$ cat src/rtl/cam_pkg.sv
// Shared widths, types and the per-cycle operation encoding for the CAM storage stage.
package cam_pkg;
  localparam int CAM_WIDTH      = 32;
  localparam int CAM_ADDR_WIDTH = 5;

  typedef logic [CAM_WIDTH-1:0]      cam_data_t;
  typedef logic [CAM_ADDR_WIDTH-1:0] cam_index_t;

  typedef enum logic [1:0] {
    CAM_NOP,
    CAM_READ,
    CAM_WRITE,
    CAM_SEARCH
  } cam_op_e;
endpackage

$ cat src/rtl/cam_priority_encoder.sv
// Combinational lowest-set-bit encoder used to resolve multiple CAM matches.
module cam_priority_encoder
  import cam_pkg::*;
#(
  parameter int DEPTH = 32,
  localparam int IW = (DEPTH > 1) ? $clog2(DEPTH) : 1
) (
  input  logic [DEPTH-1:0] match_i,
  output logic             hit_o,
  output logic [IW-1:0]    index_o
);

  // Scan from the top down so the lowest set bit is the last one written.
  always_comb begin
    hit_o   = 1'b0;
    index_o = '0;
    for (int i = DEPTH - 1; i >= 0; i--) begin
      if (match_i[i]) begin
        hit_o   = 1'b1;
        index_o = IW'(i);
      end
    end
  end

endmodule

$ cat src/rtl/cam_storage.sv
// CAM storage and match stage: one read, write or search per cycle with
// registered results (read > write > search).
module cam_storage
  import cam_pkg::*;
#(
  parameter int WIDTH      = CAM_WIDTH,
  parameter int ADDR_WIDTH = CAM_ADDR_WIDTH,
  localparam int DEPTH     = 2 ** ADDR_WIDTH
) (
  input  logic                  clk_i,
  input  logic                  reset_i,
  input  logic                  read_enable_i,
  input  logic [ADDR_WIDTH-1:0] read_index_i,
  input  logic                  write_enable_i,
  input  logic [ADDR_WIDTH-1:0] write_index_i,
  input  logic [WIDTH-1:0]      write_data_i,
  input  logic                  search_enable_i,
  input  logic [WIDTH-1:0]      search_data_i,
  output logic                  read_valid_o,
  output logic [WIDTH-1:0]      read_value_o,
  output logic                  read_entry_valid_o,
  output logic                  search_valid_o,
  output logic                  search_hit_o,
  output logic [ADDR_WIDTH-1:0] search_index_o
);

  logic [WIDTH-1:0]      mem_q [DEPTH];
  logic [DEPTH-1:0]      valid_q;
  logic [DEPTH-1:0]      match;
  logic                  enc_hit;
  logic [ADDR_WIDTH-1:0] enc_index;
  cam_op_e               op;

  logic                  read_valid_q,       read_valid_d;
  logic [WIDTH-1:0]      read_value_q,       read_value_d;
  logic                  read_entry_valid_q, read_entry_valid_d;
  logic                  search_valid_q,     search_valid_d;
  logic                  search_hit_q,       search_hit_d;
  logic [ADDR_WIDTH-1:0] search_index_q,     search_index_d;

  always_comb begin
    op = CAM_NOP;
    if (read_enable_i)        op = CAM_READ;
    else if (write_enable_i)  op = CAM_WRITE;
    else if (search_enable_i) op = CAM_SEARCH;
  end

  always_comb begin
    for (int i = 0; i < DEPTH; i++) begin
      match[i] = valid_q[i] && (mem_q[i] == search_data_i);
    end
  end

  cam_priority_encoder #(.DEPTH(DEPTH)) u_prio_enc (
    .match_i (match),
    .hit_o   (enc_hit),
    .index_o (enc_index)
  );

  always_comb begin
    read_valid_d       = (op == CAM_READ);
    read_value_d       = read_value_q;
    read_entry_valid_d = read_entry_valid_q;
    search_valid_d     = (op == CAM_SEARCH);
    search_hit_d       = search_hit_q;
    search_index_d     = search_index_q;
    if (op == CAM_READ) begin
      // Invalid entries read back as zero so stale data never leaks out.
      read_entry_valid_d = valid_q[read_index_i];
      read_value_d       = valid_q[read_index_i] ? mem_q[read_index_i] : '0;
    end
    if (op == CAM_SEARCH) begin
      search_hit_d   = enc_hit;
      search_index_d = enc_index;
    end
  end

  // Entry data is only observable through valid bits, so it carries no reset.
  always_ff @(posedge clk_i) begin
    if (op == CAM_WRITE) mem_q[write_index_i] <= write_data_i;
  end

  always_ff @(posedge clk_i or posedge reset_i) begin
    if (reset_i) begin
      valid_q            <= '0;
      read_valid_q       <= 1'b0;
      read_value_q       <= '0;
      read_entry_valid_q <= 1'b0;
      search_valid_q     <= 1'b0;
      search_hit_q       <= 1'b0;
      search_index_q     <= '0;
    end else begin
      if (op == CAM_WRITE) valid_q[write_index_i] <= 1'b1;
      read_valid_q       <= read_valid_d;
      read_value_q       <= read_value_d;
      read_entry_valid_q <= read_entry_valid_d;
      search_valid_q     <= search_valid_d;
      search_hit_q       <= search_hit_d;
      search_index_q     <= search_index_d;
    end
  end

  assign read_valid_o       = read_valid_q;
  assign read_value_o       = read_value_q;
  assign read_entry_valid_o = read_entry_valid_q;
  assign search_valid_o     = search_valid_q;
  assign search_hit_o       = search_hit_q;
  assign search_index_o     = search_index_q;

endmodule

$ cat config.mk
export PLATFORM = ihp-sg13g2
export DESIGN_NAME = cam_storage
export DESIGN_NICKNAME = d
export VERILOG_FILES = /design/src/rtl/cam_pkg.sv /design/src/rtl/cam_priority_encoder.sv /design/src/rtl/cam_storage.sv
export SDC_FILE = /design/constraint.sdc
export NUM_CORES = 2
export LEC_CHECK = 0
export BUFFER_PORTS_ARGS = -buffer_cell sg13g2_buf_2
export CAP_MARGIN = 20
export CORE_ASPECT_RATIO = 1.4
export CORE_MARGIN = 35
export CORE_UTILIZATION = 50
export DETAILED_ROUTE_END_ITERATION = 16
export PLACE_DENSITY = 0.68
export SYNTH_ARGS = -nofsm -noshare
export SYNTH_HDL_FRONTEND = slang
export SYNTH_SLANG_ARGS = --single-unit
$ cat constraint.sdc
create_clock -name clk_i -period 2.2 [get_ports clk_i]
set_input_delay 0.11 -clock clk_i [delete_from_list [all_inputs] [get_ports clk_i]]
set_output_delay 0.11 -clock clk_i [all_outputs]
set_load 0.005 [all_outputs]
$ cat ihp-sg13g2_excerpts/config.mk
# From ihp-sg13g2/config.mk (excerpt)
# The design's config.mk overrides what is set with ?=.
export DONT_USE_CELLS += \
sg13g2_lgcp_1 \
sg13g2_sighold \
sg13g2_slgcp_1 \
sg13g2_dfrbp_2
export MIN_ROUTING_LAYER    ?= Metal2
export MAX_ROUTING_LAYER    ?= Metal5
$ cat ihp-sg13g2_excerpts/tech.lef
# From ihp-sg13g2/lef/sg13g2_tech.lef (excerpt)
LAYER Metal2
  TYPE ROUTING ;
  DIRECTION VERTICAL ;
  PITCH 0.48 ;
  WIDTH 0.20 ;
END Metal2
LAYER Metal3
  TYPE ROUTING ;
  DIRECTION HORIZONTAL ;
  PITCH 0.42 ;
  WIDTH 0.20 ;
END Metal3
LAYER Metal4
  TYPE ROUTING ;
  DIRECTION VERTICAL ;
  PITCH 0.48 ;
  WIDTH 0.20 ;
END Metal4
LAYER Metal5
  TYPE ROUTING ;
  DIRECTION HORIZONTAL ;
  PITCH 0.42 ;
  WIDTH 0.20 ;
END Metal5
# From ihp-sg13g2/lef/sg13g2_stdcell.lef (excerpt)
SITE CoreSite
  CLASS CORE ;
  SIZE 0.48 BY 3.78 ;
END CoreSite
$ cat ihp-sg13g2_excerpts/setRC.tcl
# From ihp-sg13g2/setRC.tcl (excerpt)
# kohm/um and pF/um, for estimates until the routed wires are extracted.
set_layer_rc -layer Metal2 -resistance 2.53519E-03 -capacitance 1.69121E-04
set_layer_rc -layer Metal3 -resistance 1.54329E-03 -capacitance 1.82832E-04
set_layer_rc -layer Metal4 -resistance 6.31424E-04 -capacitance 1.66454E-04
set_layer_rc -layer Metal5 -resistance 6.84051E-04 -capacitance 8.57431E-05
set_wire_rc -signal -resistance 2.07259E-03 -capacitance 1.73072E-04
set_wire_rc -clock -resistance 2.48603E-03 -capacitance 1.44812E-04
$ cat ihp-sg13g2_excerpts/cells.lib
/* An excerpt, not the whole library; the values are those that the flow read. It holds, for a
   selection of cell families, the type with the most total area after synthesis. It also covers
   part of the worst setup path after layout. Some of that path's arcs have their delay table, with
   only the index points near the path's slews and loads. Where several tables fit an arc's edges,
   the slowest sets its delay; tables that set no delay on this path are left out. The other tables
   are samples, cut to their first index points. Everything else is left out. */
/* ihp-sg13g2/lib/sg13g2_stdcell_typ_1p20V_25C.lib */
library (sg13g2_stdcell_typ_1p20V_25C) {
  delay_model : table_lookup;
  capacitive_load_unit (1,pf);
  leakage_power_unit : "1pW";
  time_unit : "1ns";
  voltage_unit : "1V";
  input_threshold_pct_fall : 50;
  input_threshold_pct_rise : 50;
  nom_temperature : 25;
  nom_voltage : 1.2;
  output_threshold_pct_fall : 50;
  output_threshold_pct_rise : 50;
  slew_lower_threshold_pct_fall : 20;
  slew_lower_threshold_pct_rise : 20;
  slew_upper_threshold_pct_fall : 80;
  slew_upper_threshold_pct_rise : 80;
  operating_conditions (sg13g2_stdcell_typ_1p20V_25C) {
    process : 1;
    temperature : 25;
    voltage : 1.2;
  }
  power_lut_template (POWER_7x7ds1) {
    variable_1 : input_transition_time;
    variable_2 : total_output_net_capacitance;
  }
  lu_table_template (TIMING_DELAY_7x7ds1) {
    variable_1 : input_net_transition;
    variable_2 : total_output_net_capacitance;
  }
  power_lut_template (passive_POWER_7x1ds1) {
    variable_1 : input_transition_time;
  }
  cell (sg13g2_a221oi_1) {
    area : 14.5152;
    pin (Y) {
      direction : "output";
      function : "!((A1*A2)+(B1*B2)+C1)";
      max_capacitance : 0.3;
      timing () {
        related_pin : "A1";
        timing_sense : negative_unate;
        timing_type : combinational;
        when : "(A2 * B1 * !B2 * !C1)";
        cell_rise (TIMING_DELAY_7x7ds1) {
          index_1 ("0.0186, 0.0966, 0.174");
          index_2 ("0.001, 0.0234");
          values ( \
            "0.10679, 0.30735", \
            "0.135137, 0.3378", \
            "0.154811, 0.360753" \
          );
        }
      }
    }
    pin (A1) {
      direction : "input";
      capacitance : 0.00296655;
    }
    pin (A2) {
      direction : "input";
      capacitance : 0.00300247;
    }
    pin (B1) {
      direction : "input";
      capacitance : 0.00292453;
    }
    pin (B2) {
      direction : "input";
      capacitance : 0.00302059;
    }
    pin (C1) {
      direction : "input";
      capacitance : 0.0028559;
    }
  }
  cell (sg13g2_buf_1) {
    area : 7.2576;
    pin (X) {
      direction : "output";
      function : "A";
      max_capacitance : 0.3;
      timing () {
        related_pin : "A";
        timing_sense : positive_unate;
        timing_type : combinational;
        cell_fall (TIMING_DELAY_7x7ds1) {
          index_1 ("0.0966, 0.174, 0.3294");
          index_2 ("0.001, 0.0234");
          values ( \
            "0.0854813, 0.142136", \
            "0.105421, 0.163464", \
            "0.132725, 0.194589" \
          );
        }
      }
    }
    pin (A) {
      direction : "input";
      capacitance : 0.00226339;
    }
  }
  cell (sg13g2_dfrbpq_1) {
    area : 48.9888;
    cell_leakage_power : 510.516;
    pin (Q) {
      direction : "output";
      function : "IQ";
      max_capacitance : 0.3;
      timing () {
        related_pin : "CLK";
        timing_sense : non_unate;
        timing_type : rising_edge;
        cell_rise (TIMING_DELAY_7x7ds1) {
          index_1 ("0.0186, 0.0966, 0.174");
          index_2 ("0.001, 0.0234, 0.039");
          values ( \
            "0.156312, 0.221556, 0.264872", \
            "0.193883, 0.259702, 0.303134", \
            "0.219552, 0.28525, 0.328671" \
          );
        }
      }
    }
    pin (CLK) {
      direction : "input";
      capacitance : 0.00276968;
      internal_power () {
        rise_power (passive_POWER_7x1ds1) {
          index_1 ("0.0186, 0.0966, 0.174");
          values ( \
            "0.0110468, 0.0106605, 0.0106869" \
          );
        }
      }
    }
    pin (D) {
      direction : "input";
      capacitance : 0.00141962;
    }
    pin (RESET_B) {
      direction : "input";
      capacitance : 0.00508666;
    }
    ff (IQ,IQN) {
      clear : "RESET_B'";
      clocked_on : "CLK";
      next_state : "D";
    }
  }
  cell (sg13g2_mux2_1) {
    area : 18.144;
    cell_leakage_power : 246.339;
    pin (X) {
      direction : "output";
      function : "(!S*A0)+(S*A1)";
      max_capacitance : 0.3;
      internal_power () {
        related_pin : "S";
        rise_power (POWER_7x7ds1) {
          index_1 ("0.0186, 0.0966, 0.174");
          index_2 ("0.001, 0.0234, 0.039");
          values ( \
            "0.00907677, 0.00945737, 0.00948487", \
            "0.00898543, 0.00934673, 0.00940513", \
            "0.00895423, 0.00924473, 0.00930633" \
          );
        }
      }
    }
    pin (A0) {
      direction : "input";
      capacitance : 0.00278055;
    }
    pin (A1) {
      direction : "input";
      capacitance : 0.00288461;
    }
    pin (S) {
      direction : "input";
      capacitance : 0.00505031;
    }
  }
  cell (sg13g2_nand2_1) {
    area : 7.2576;
    pin (Y) {
      direction : "output";
      function : "!(A*B)";
      max_capacitance : 0.3;
      timing () {
        related_pin : "B";
        timing_sense : negative_unate;
        timing_type : combinational;
        cell_rise (TIMING_DELAY_7x7ds1) {
          index_1 ("0.0186, 0.0966");
          index_2 ("0.001, 0.0234");
          values ( \
            "0.0264791, 0.090237", \
            "0.0522366, 0.133473" \
          );
        }
      }
    }
    pin (A) {
      direction : "input";
      capacitance : 0.00288593;
    }
    pin (B) {
      direction : "input";
      capacitance : 0.00297812;
    }
  }
  cell (sg13g2_nor3_1) {
    area : 9.072;
    pin (Y) {
      direction : "output";
      function : "!(A+B+C)";
      max_capacitance : 0.3;
      timing () {
        related_pin : "B";
        timing_sense : negative_unate;
        timing_type : combinational;
        cell_fall (TIMING_DELAY_7x7ds1) {
          index_1 ("0.0186, 0.0966, 0.174");
          index_2 ("0.001, 0.0234");
          values ( \
            "0.0273602, 0.0768107", \
            "0.0555303, 0.123415", \
            "0.071386, 0.158705" \
          );
        }
      }
    }
    pin (A) {
      direction : "input";
      capacitance : 0.00301098;
    }
    pin (B) {
      direction : "input";
      capacitance : 0.00302226;
    }
    pin (C) {
      direction : "input";
      capacitance : 0.00289876;
    }
  }
  cell (sg13g2_o21ai_1) {
    area : 9.072;
    pin (Y) {
      direction : "output";
      function : "!((A1+A2)*B1)";
      max_capacitance : 0.3;
      timing () {
        related_pin : "B1";
        timing_sense : negative_unate;
        timing_type : combinational;
        when : "(!A1 * A2)";
        cell_rise (TIMING_DELAY_7x7ds1) {
          index_1 ("0.0186, 0.0966");
          index_2 ("0.001, 0.0234, 0.039");
          values ( \
            "0.0262113, 0.103863, 0.156151", \
            "0.049992, 0.147256, 0.200681" \
          );
        }
      }
    }
    pin (A1) {
      direction : "input";
      capacitance : 0.00337155;
    }
    pin (A2) {
      direction : "input";
      capacitance : 0.0033406;
    }
    pin (B1) {
      direction : "input";
      capacitance : 0.00320963;
    }
  }
  cell (sg13g2_xnor2_1) {
    area : 14.5152;
    cell_leakage_power : 194.767;
    pin (Y) {
      direction : "output";
      function : "!(A^B)";
      max_capacitance : 0.3;
    }
    pin (A) {
      direction : "input";
      capacitance : 0.00562179;
    }
    pin (B) {
      direction : "input";
      capacitance : 0.00508831;
    }
  }
  cell (sg13g2_xor2_1) {
    area : 14.5152;
    pin (X) {
      direction : "output";
      function : "(A^B)";
      max_capacitance : 0.3;
      timing () {
        related_pin : "B";
        timing_sense : non_unate;
        timing_type : combinational;
        cell_fall (TIMING_DELAY_7x7ds1) {
          index_1 ("0.0186, 0.0966, 0.174");
          index_2 ("0.0234, 0.039, 0.0648");
          values ( \
            "0.134151, 0.198205, 0.303748", \
            "0.17613, 0.240803, 0.346388", \
            "0.213214, 0.281447, 0.388427" \
          );
        }
      }
    }
    pin (A) {
      direction : "input";
      capacitance : 0.00574527;
    }
    pin (B) {
      direction : "input";
      capacitance : 0.00513561;
    }
  }
}
# Cells and area after synthesis, for the excerpt's cell types

Instances and area:

| cell type        | count | area (um2) |
|---|---|---|
| dfrbpq_1         | 1,097 | 53,740.7 |
| mux2_1           | 1,046 | 18,978.6 |
| xnor2_1          | 521   | 7,562.4 |
| xor2_1           | 448   | 6,502.8 |
| buf_1            | 243   | 1,763.6 |
| nand2_1          | 110   | 798.3 |
| nor3_1           | 80    | 725.8 |
| o21ai_1          | 37    | 335.7 |
| a221oi_1         | 5     | 72.6 |
| other types (25) | 1,648 | 27,880.3 |
| all cells        | 5,235 | 118,360.8 |

# Cell delays on the worst setup path of the routed design

Loads are pin plus wire capacitance. Wire resistance can move a delay away from a plain table lookup.

Path kind: register to register
Launch clock arrival: 0.4331 ns

Arc by arc:

| cell type | pins   | edges      | input wire delay (ns) | slew at the input (ns) | fanout | output load (pF) | arc delay (ns) |
|---|---|---|---|---|---|---|---|
| dfrbpq_1  | CLK->Q | rise->rise | 0.0000                | 0.0244                 | 3      | 0.0205           | 0.2159 |
| xor2_1    | B->X   | rise->fall | 0.0003                | 0.0907                 | 2      | 0.0558           | 0.3042 |
| nor4_1    | A->Y   | fall->rise | 0.0034                | 0.3273                 | 1      | 0.0188           | 0.4042 |
| nand4_1   | D->Y   | rise->fall | 0.0005                | 0.3774                 | 1      | 0.0067           | 0.2105 |
| nand3b_1  | A_N->Y | fall->fall | 0.0001                | 0.1296                 | 1      | 0.0107           | 0.1754 |
| buf_1     | A->X   | fall->fall | 0.0002                | 0.1256                 | 3      | 0.0218           | 0.1457 |
| nand2_1   | B->Y   | fall->rise | 0.0006                | 0.0771                 | 1      | 0.0040           | 0.0562 |
| nor3_1    | B->Y   | rise->fall | 0.0000                | 0.0542                 | 1      | 0.0045           | 0.0492 |
| o21ai_1   | B1->Y  | fall->rise | 0.0000                | 0.0680                 | 1      | 0.0043           | 0.0547 |
| nand4_1   | C->Y   | rise->fall | 0.0000                | 0.0871                 | 1      | 0.0069           | 0.1493 |
| buf_4     | A->X   | fall->fall | 0.0001                | 0.1226                 | 1      | 0.0299           | 0.1282 |
| a221oi_1  | A1->Y  | fall->rise | 0.0014                | 0.0394                 | 1      | 0.0025           | 0.1282 |

Arrival time: 2.4614 ns
Required time: 2.5086 ns
Path slack: 0.0472 ns

==> results_dict.tcl <==
set metrics [dict create \
    netlist_area_sq_um 118400 \
    numCtsBuffers 187 \
    fp.dieH_um 645.7 \
    critical_path.max_stage_delay_ns 0.40 \
    slowest_stage "nor4_1" \
    setup_viol 0 \
    status "finished with violations" \
    fin_hold_ws_ns 0.09672 \
    crit_chain "xor2_1 -> nor4_1 -> nand4_1 -> nand3b_1 -> buf_1 -> nand2_1 -> nor3_1 -> o21ai_1 -> nand4_1 -> buf_4 -> a221oi_1" \
    violations "fanout limit" \
    diodes 0 \
    yosysUniqueCellTypes 34 \
    final_cell_count_no_fill 7038 \
    totalPowerFinal_mw 62.35 \
    p_switching_mw 14.49 \
    p_comb_share_pct 15.9 \
    tap_cells 0 \
    viasPerCell 7.542 \
    yosys_warnings 1 \
    worstHoldPathType "in -> reg" \
    avgSynthCellArea_sq_um 22.61 \
    fp-row-count 151 \
    maxClockFrequency_ghz 0.4645 \
    worst-path-max-fanout 3 \
    synth-seq-cells 1097 \
    area.growth.synth_to_final_pct 17.40 \
    antenna_found_initial 2 \
    vias 53080 \
    cts.sinks 1097 \
    postLayoutCellArea_sq_um 139000 \
    routed_wl_um 396300 \
    nNetsFinal 7107 \
    grt_pass1_wl_um 514400 \
    power.share.switching_pct 23.23 \
    cts_root_buf "buf_16" \
    arrival_ns 2.46 \
    drtIter0Drc 6576 \
    worstMarginPinSlew_ns 0.5172 \
    cp_num_buf_inv 2 \
    required_ns 2.51 \
    cts_tree "done" \
    synthFlopType "dfrbpq_1" \
    core_area_sq_um 234500 \
    die_area_sq_um 310700 \
    power_density_nw_per_um2 448.7 \
    io_pins 120 \
    pwr-share-clk_pct 31.7 \
    place_area_sq_um 129300 \
    cp_common_cell "nand4_1" \
    dpl.hpwl_um 335800 \
    grt_pass1_vias 49430 \
    fin_worst_skew_ns 0.02269 \
    cp-start-kind "register" \
    maxCapViolations 0 \
    clk_pin_slew_ns 0.03 \
    wire_per_inst_um 56.31 \
    portBuffers 119 \
    ant_nets 0 \
    drv_fanout 1 \
    p_leak_nw 6924 \
    seqPwrFrac_pct 52.5 \
    layout-drive-gt1-share_pct 9.321 \
    overflow 0 \
    crit_family "simple AND/OR/NAND/NOR gates" \
    drc 0 \
    critPathCaptureType "register" \
    track_usage_pct 15.91 \
    slew_viol_final 0 \
    grt_max_degree 17 \
    die_width_um 481.2 \
    slew_headroom_pct 79.37 \
    cts.path.max_buffers 4 \
    clk_latency_ns 0.45 \
    post-route-min-period_ns 2.153 \
    intPower_mw 47.86 \
    initial_core_util_pct 50.47 \
    period_share_pct 97.85 \
    hold_viol 0 \
    rsz0062_at_grt "false" \
    routabilityCongestion 0.8721 \
    synth_cells 5235 \
    first_pass_iters 5 \
    utilization_pct 59.25 \
    cts.htree.levels 5 \
    ir_worst_vdd_v 0.008592 \
    critical_path_class "reg -> reg" \
    dp.cells 6798 \
    seq_area_frac_synth_pct 45.40 \
]
[stage by stage]
stage | worst slack, ns | setup TNS [ns]
final | 0.04721 | 0
after global routing | 0.04834 | 0
after CTS | 0.1035 | 0
after detailed placement | -0.2461 | -1.288
after global placement | -0.2740 | -1.387
after floorplan | 0.6110 | 0
[routing by layer]
layer   wire, um  GRT usage [%]  vias to the layer above
Metal3    129400          18.30                     4152
Metal2    179100          37.42                    25670
Metal4     86340          10.77                      424
Metal5      1485       0.005450                        -
Metal1         -              -                    22830
[state kept, by name, summed over array words and instances, names as in the netlist]
name	cells
mem_q	1024
read_valid_o	1
search_valid_o	1
search_hit_o	1
search_index_o	5
read_value_o	32
valid_q	32
read_entry_valid_o	1
[cell usage after synthesis (27+ instances only)]
| cell | instances | area (sq um) |
|---|---|---|
| dfrbpq_1 | 1097 | 53740 |
| mux2_1 | 1046 | 18980 |
| xnor2_1 | 521 | 7562 |
| xor2_1 | 448 | 6503 |
| mux4_1 | 330 | 12570 |
| nand4_1 | 267 | 2907 |
| buf_1 | 243 | 1764 |
| nor4_1 | 236 | 2569 |
| buf_2 | 147 | 1334 |
| nand2b_1 | 120 | 1089 |
| nand2_1 | 110 | 798.3 |
| buf_8 | 90 | 2123 |
| nand3_1 | 83 | 753.0 |
| nor3_1 | 80 | 725.8 |
| inv_1 | 68 | 370.1 |
| nor2_1 | 61 | 442.7 |
| a22oi_1 | 41 | 444.8 |
| o21ai_1 | 37 | 335.7 |
| or2_1 | 33 | 299.4 |
| buf_16 | 27 | 1225 |
[placed cells by master, fill, tap and decap left out]
cell type	netlist	final
a21o_1	6	6
a21oi_1	8	8
a221oi_1	5	5
a22oi_1	41	41
and2_1	25	25
and3_1	6	6
and4_1	16	16
buf_1	243	612
buf_16	27	203
buf_2	147	306
buf_4	15	63
buf_8	90	78
dfrbpq_1	1097	1097
dlygate4sd3_1	0	39
inv_1	68	69
mux2_1	1046	1046
mux4_1	330	330
nand2_1	110	110
nand2b_1	120	120
nand3_1	83	83
nand3b_1	21	21
nand4_1	267	267
nor2_1	61	61
nor2b_1	25	25
nor3_1	80	80
nor3_2	1	1
nor4_1	236	235
nor4_2	4	5
o21ai_1	37	37
or2_1	33	33
or3_1	1	1
or4_1	16	16
tiehi	1	1024
xnor2_1	521	521
xor2_1	448	448
[cells by family (layout without fill, tap and decap cells)]
logic type	count (synthesis)	in the layout	synth area share [%]
flip-flops	1097	1097	45.40
other	1	1024	0.006132
AND/OR/NAND/NOR	1105	1105	9.260
XOR/XNOR	969	969	11.88
AO/OA/AOI/OAI	97	97	0.8464
buffers and inverters	590	1370	5.942
multiplexers	1376	1376	26.66
[path summary, 6_finish.rpt]
path	start	to	slack [ns]	cells after the start
setup / recovery	mem_q[21][21]	search_index_o[0]	0.05	11
hold / removal	write_enable_i	search_valid_o	0.1	4
setup reg to reg	mem_q[21][21]	search_index_o[0]	0.05	11
hold reg to reg	read_entry_valid_o	read_entry_valid_o	0.33	1
max in group asynchronous	reset_i	search_index_o[2]	1.09	5
min in group asynchronous	reset_i	valid_q[25]	0.55	3
[final cells by class]
cell class | instances | area (sq um)
multi-input combinational | 3547 | 57590
fill | 11530 | 95560
clock buffer | 198 | 8981
clock inverter | 1 | 5.443
sequential | 1097 | 53740
tie | 1024 | 7432
inverter | 68 | 370.1
timing repair buffer | 1103 | 10840
[power groups by stage]
stage | registers (mW) | logic [mW] | clock network, mW
final | 32.7 | 9.89 | 19.8
after global routing | 32.9 | 10.2 | 20.4
after CTS | 32.6 | 9.58 | 19.6
after detailed placement | 32.8 | 9.48 | 0
after global placement | 32.8 | 9.38 | 0
after floorplan | 31.7 | 5.88 | 0
[worst register-to-register path, delay by kind of cell, from the launching register on]
family / cells / stage delay, ns
AOI/OAI and AO/OA: 2 / 0.18
xor gates and xnor gates: 1 / 0.30
buffers and inverters: 2 / 0.28
DFF: 1 / 0.22
and+or+nand+nor: 6 / 1.06
[what timing repair did]
item                                    in CTS  in global routing
endpoints found under the setup margin       5                  0
hold buffers                                39                  0
setup buffers                                2                  0
gates resized for setup                      1                  0
hold endpoints to repair                   204                  0
(Power assumes the default switching activity.)
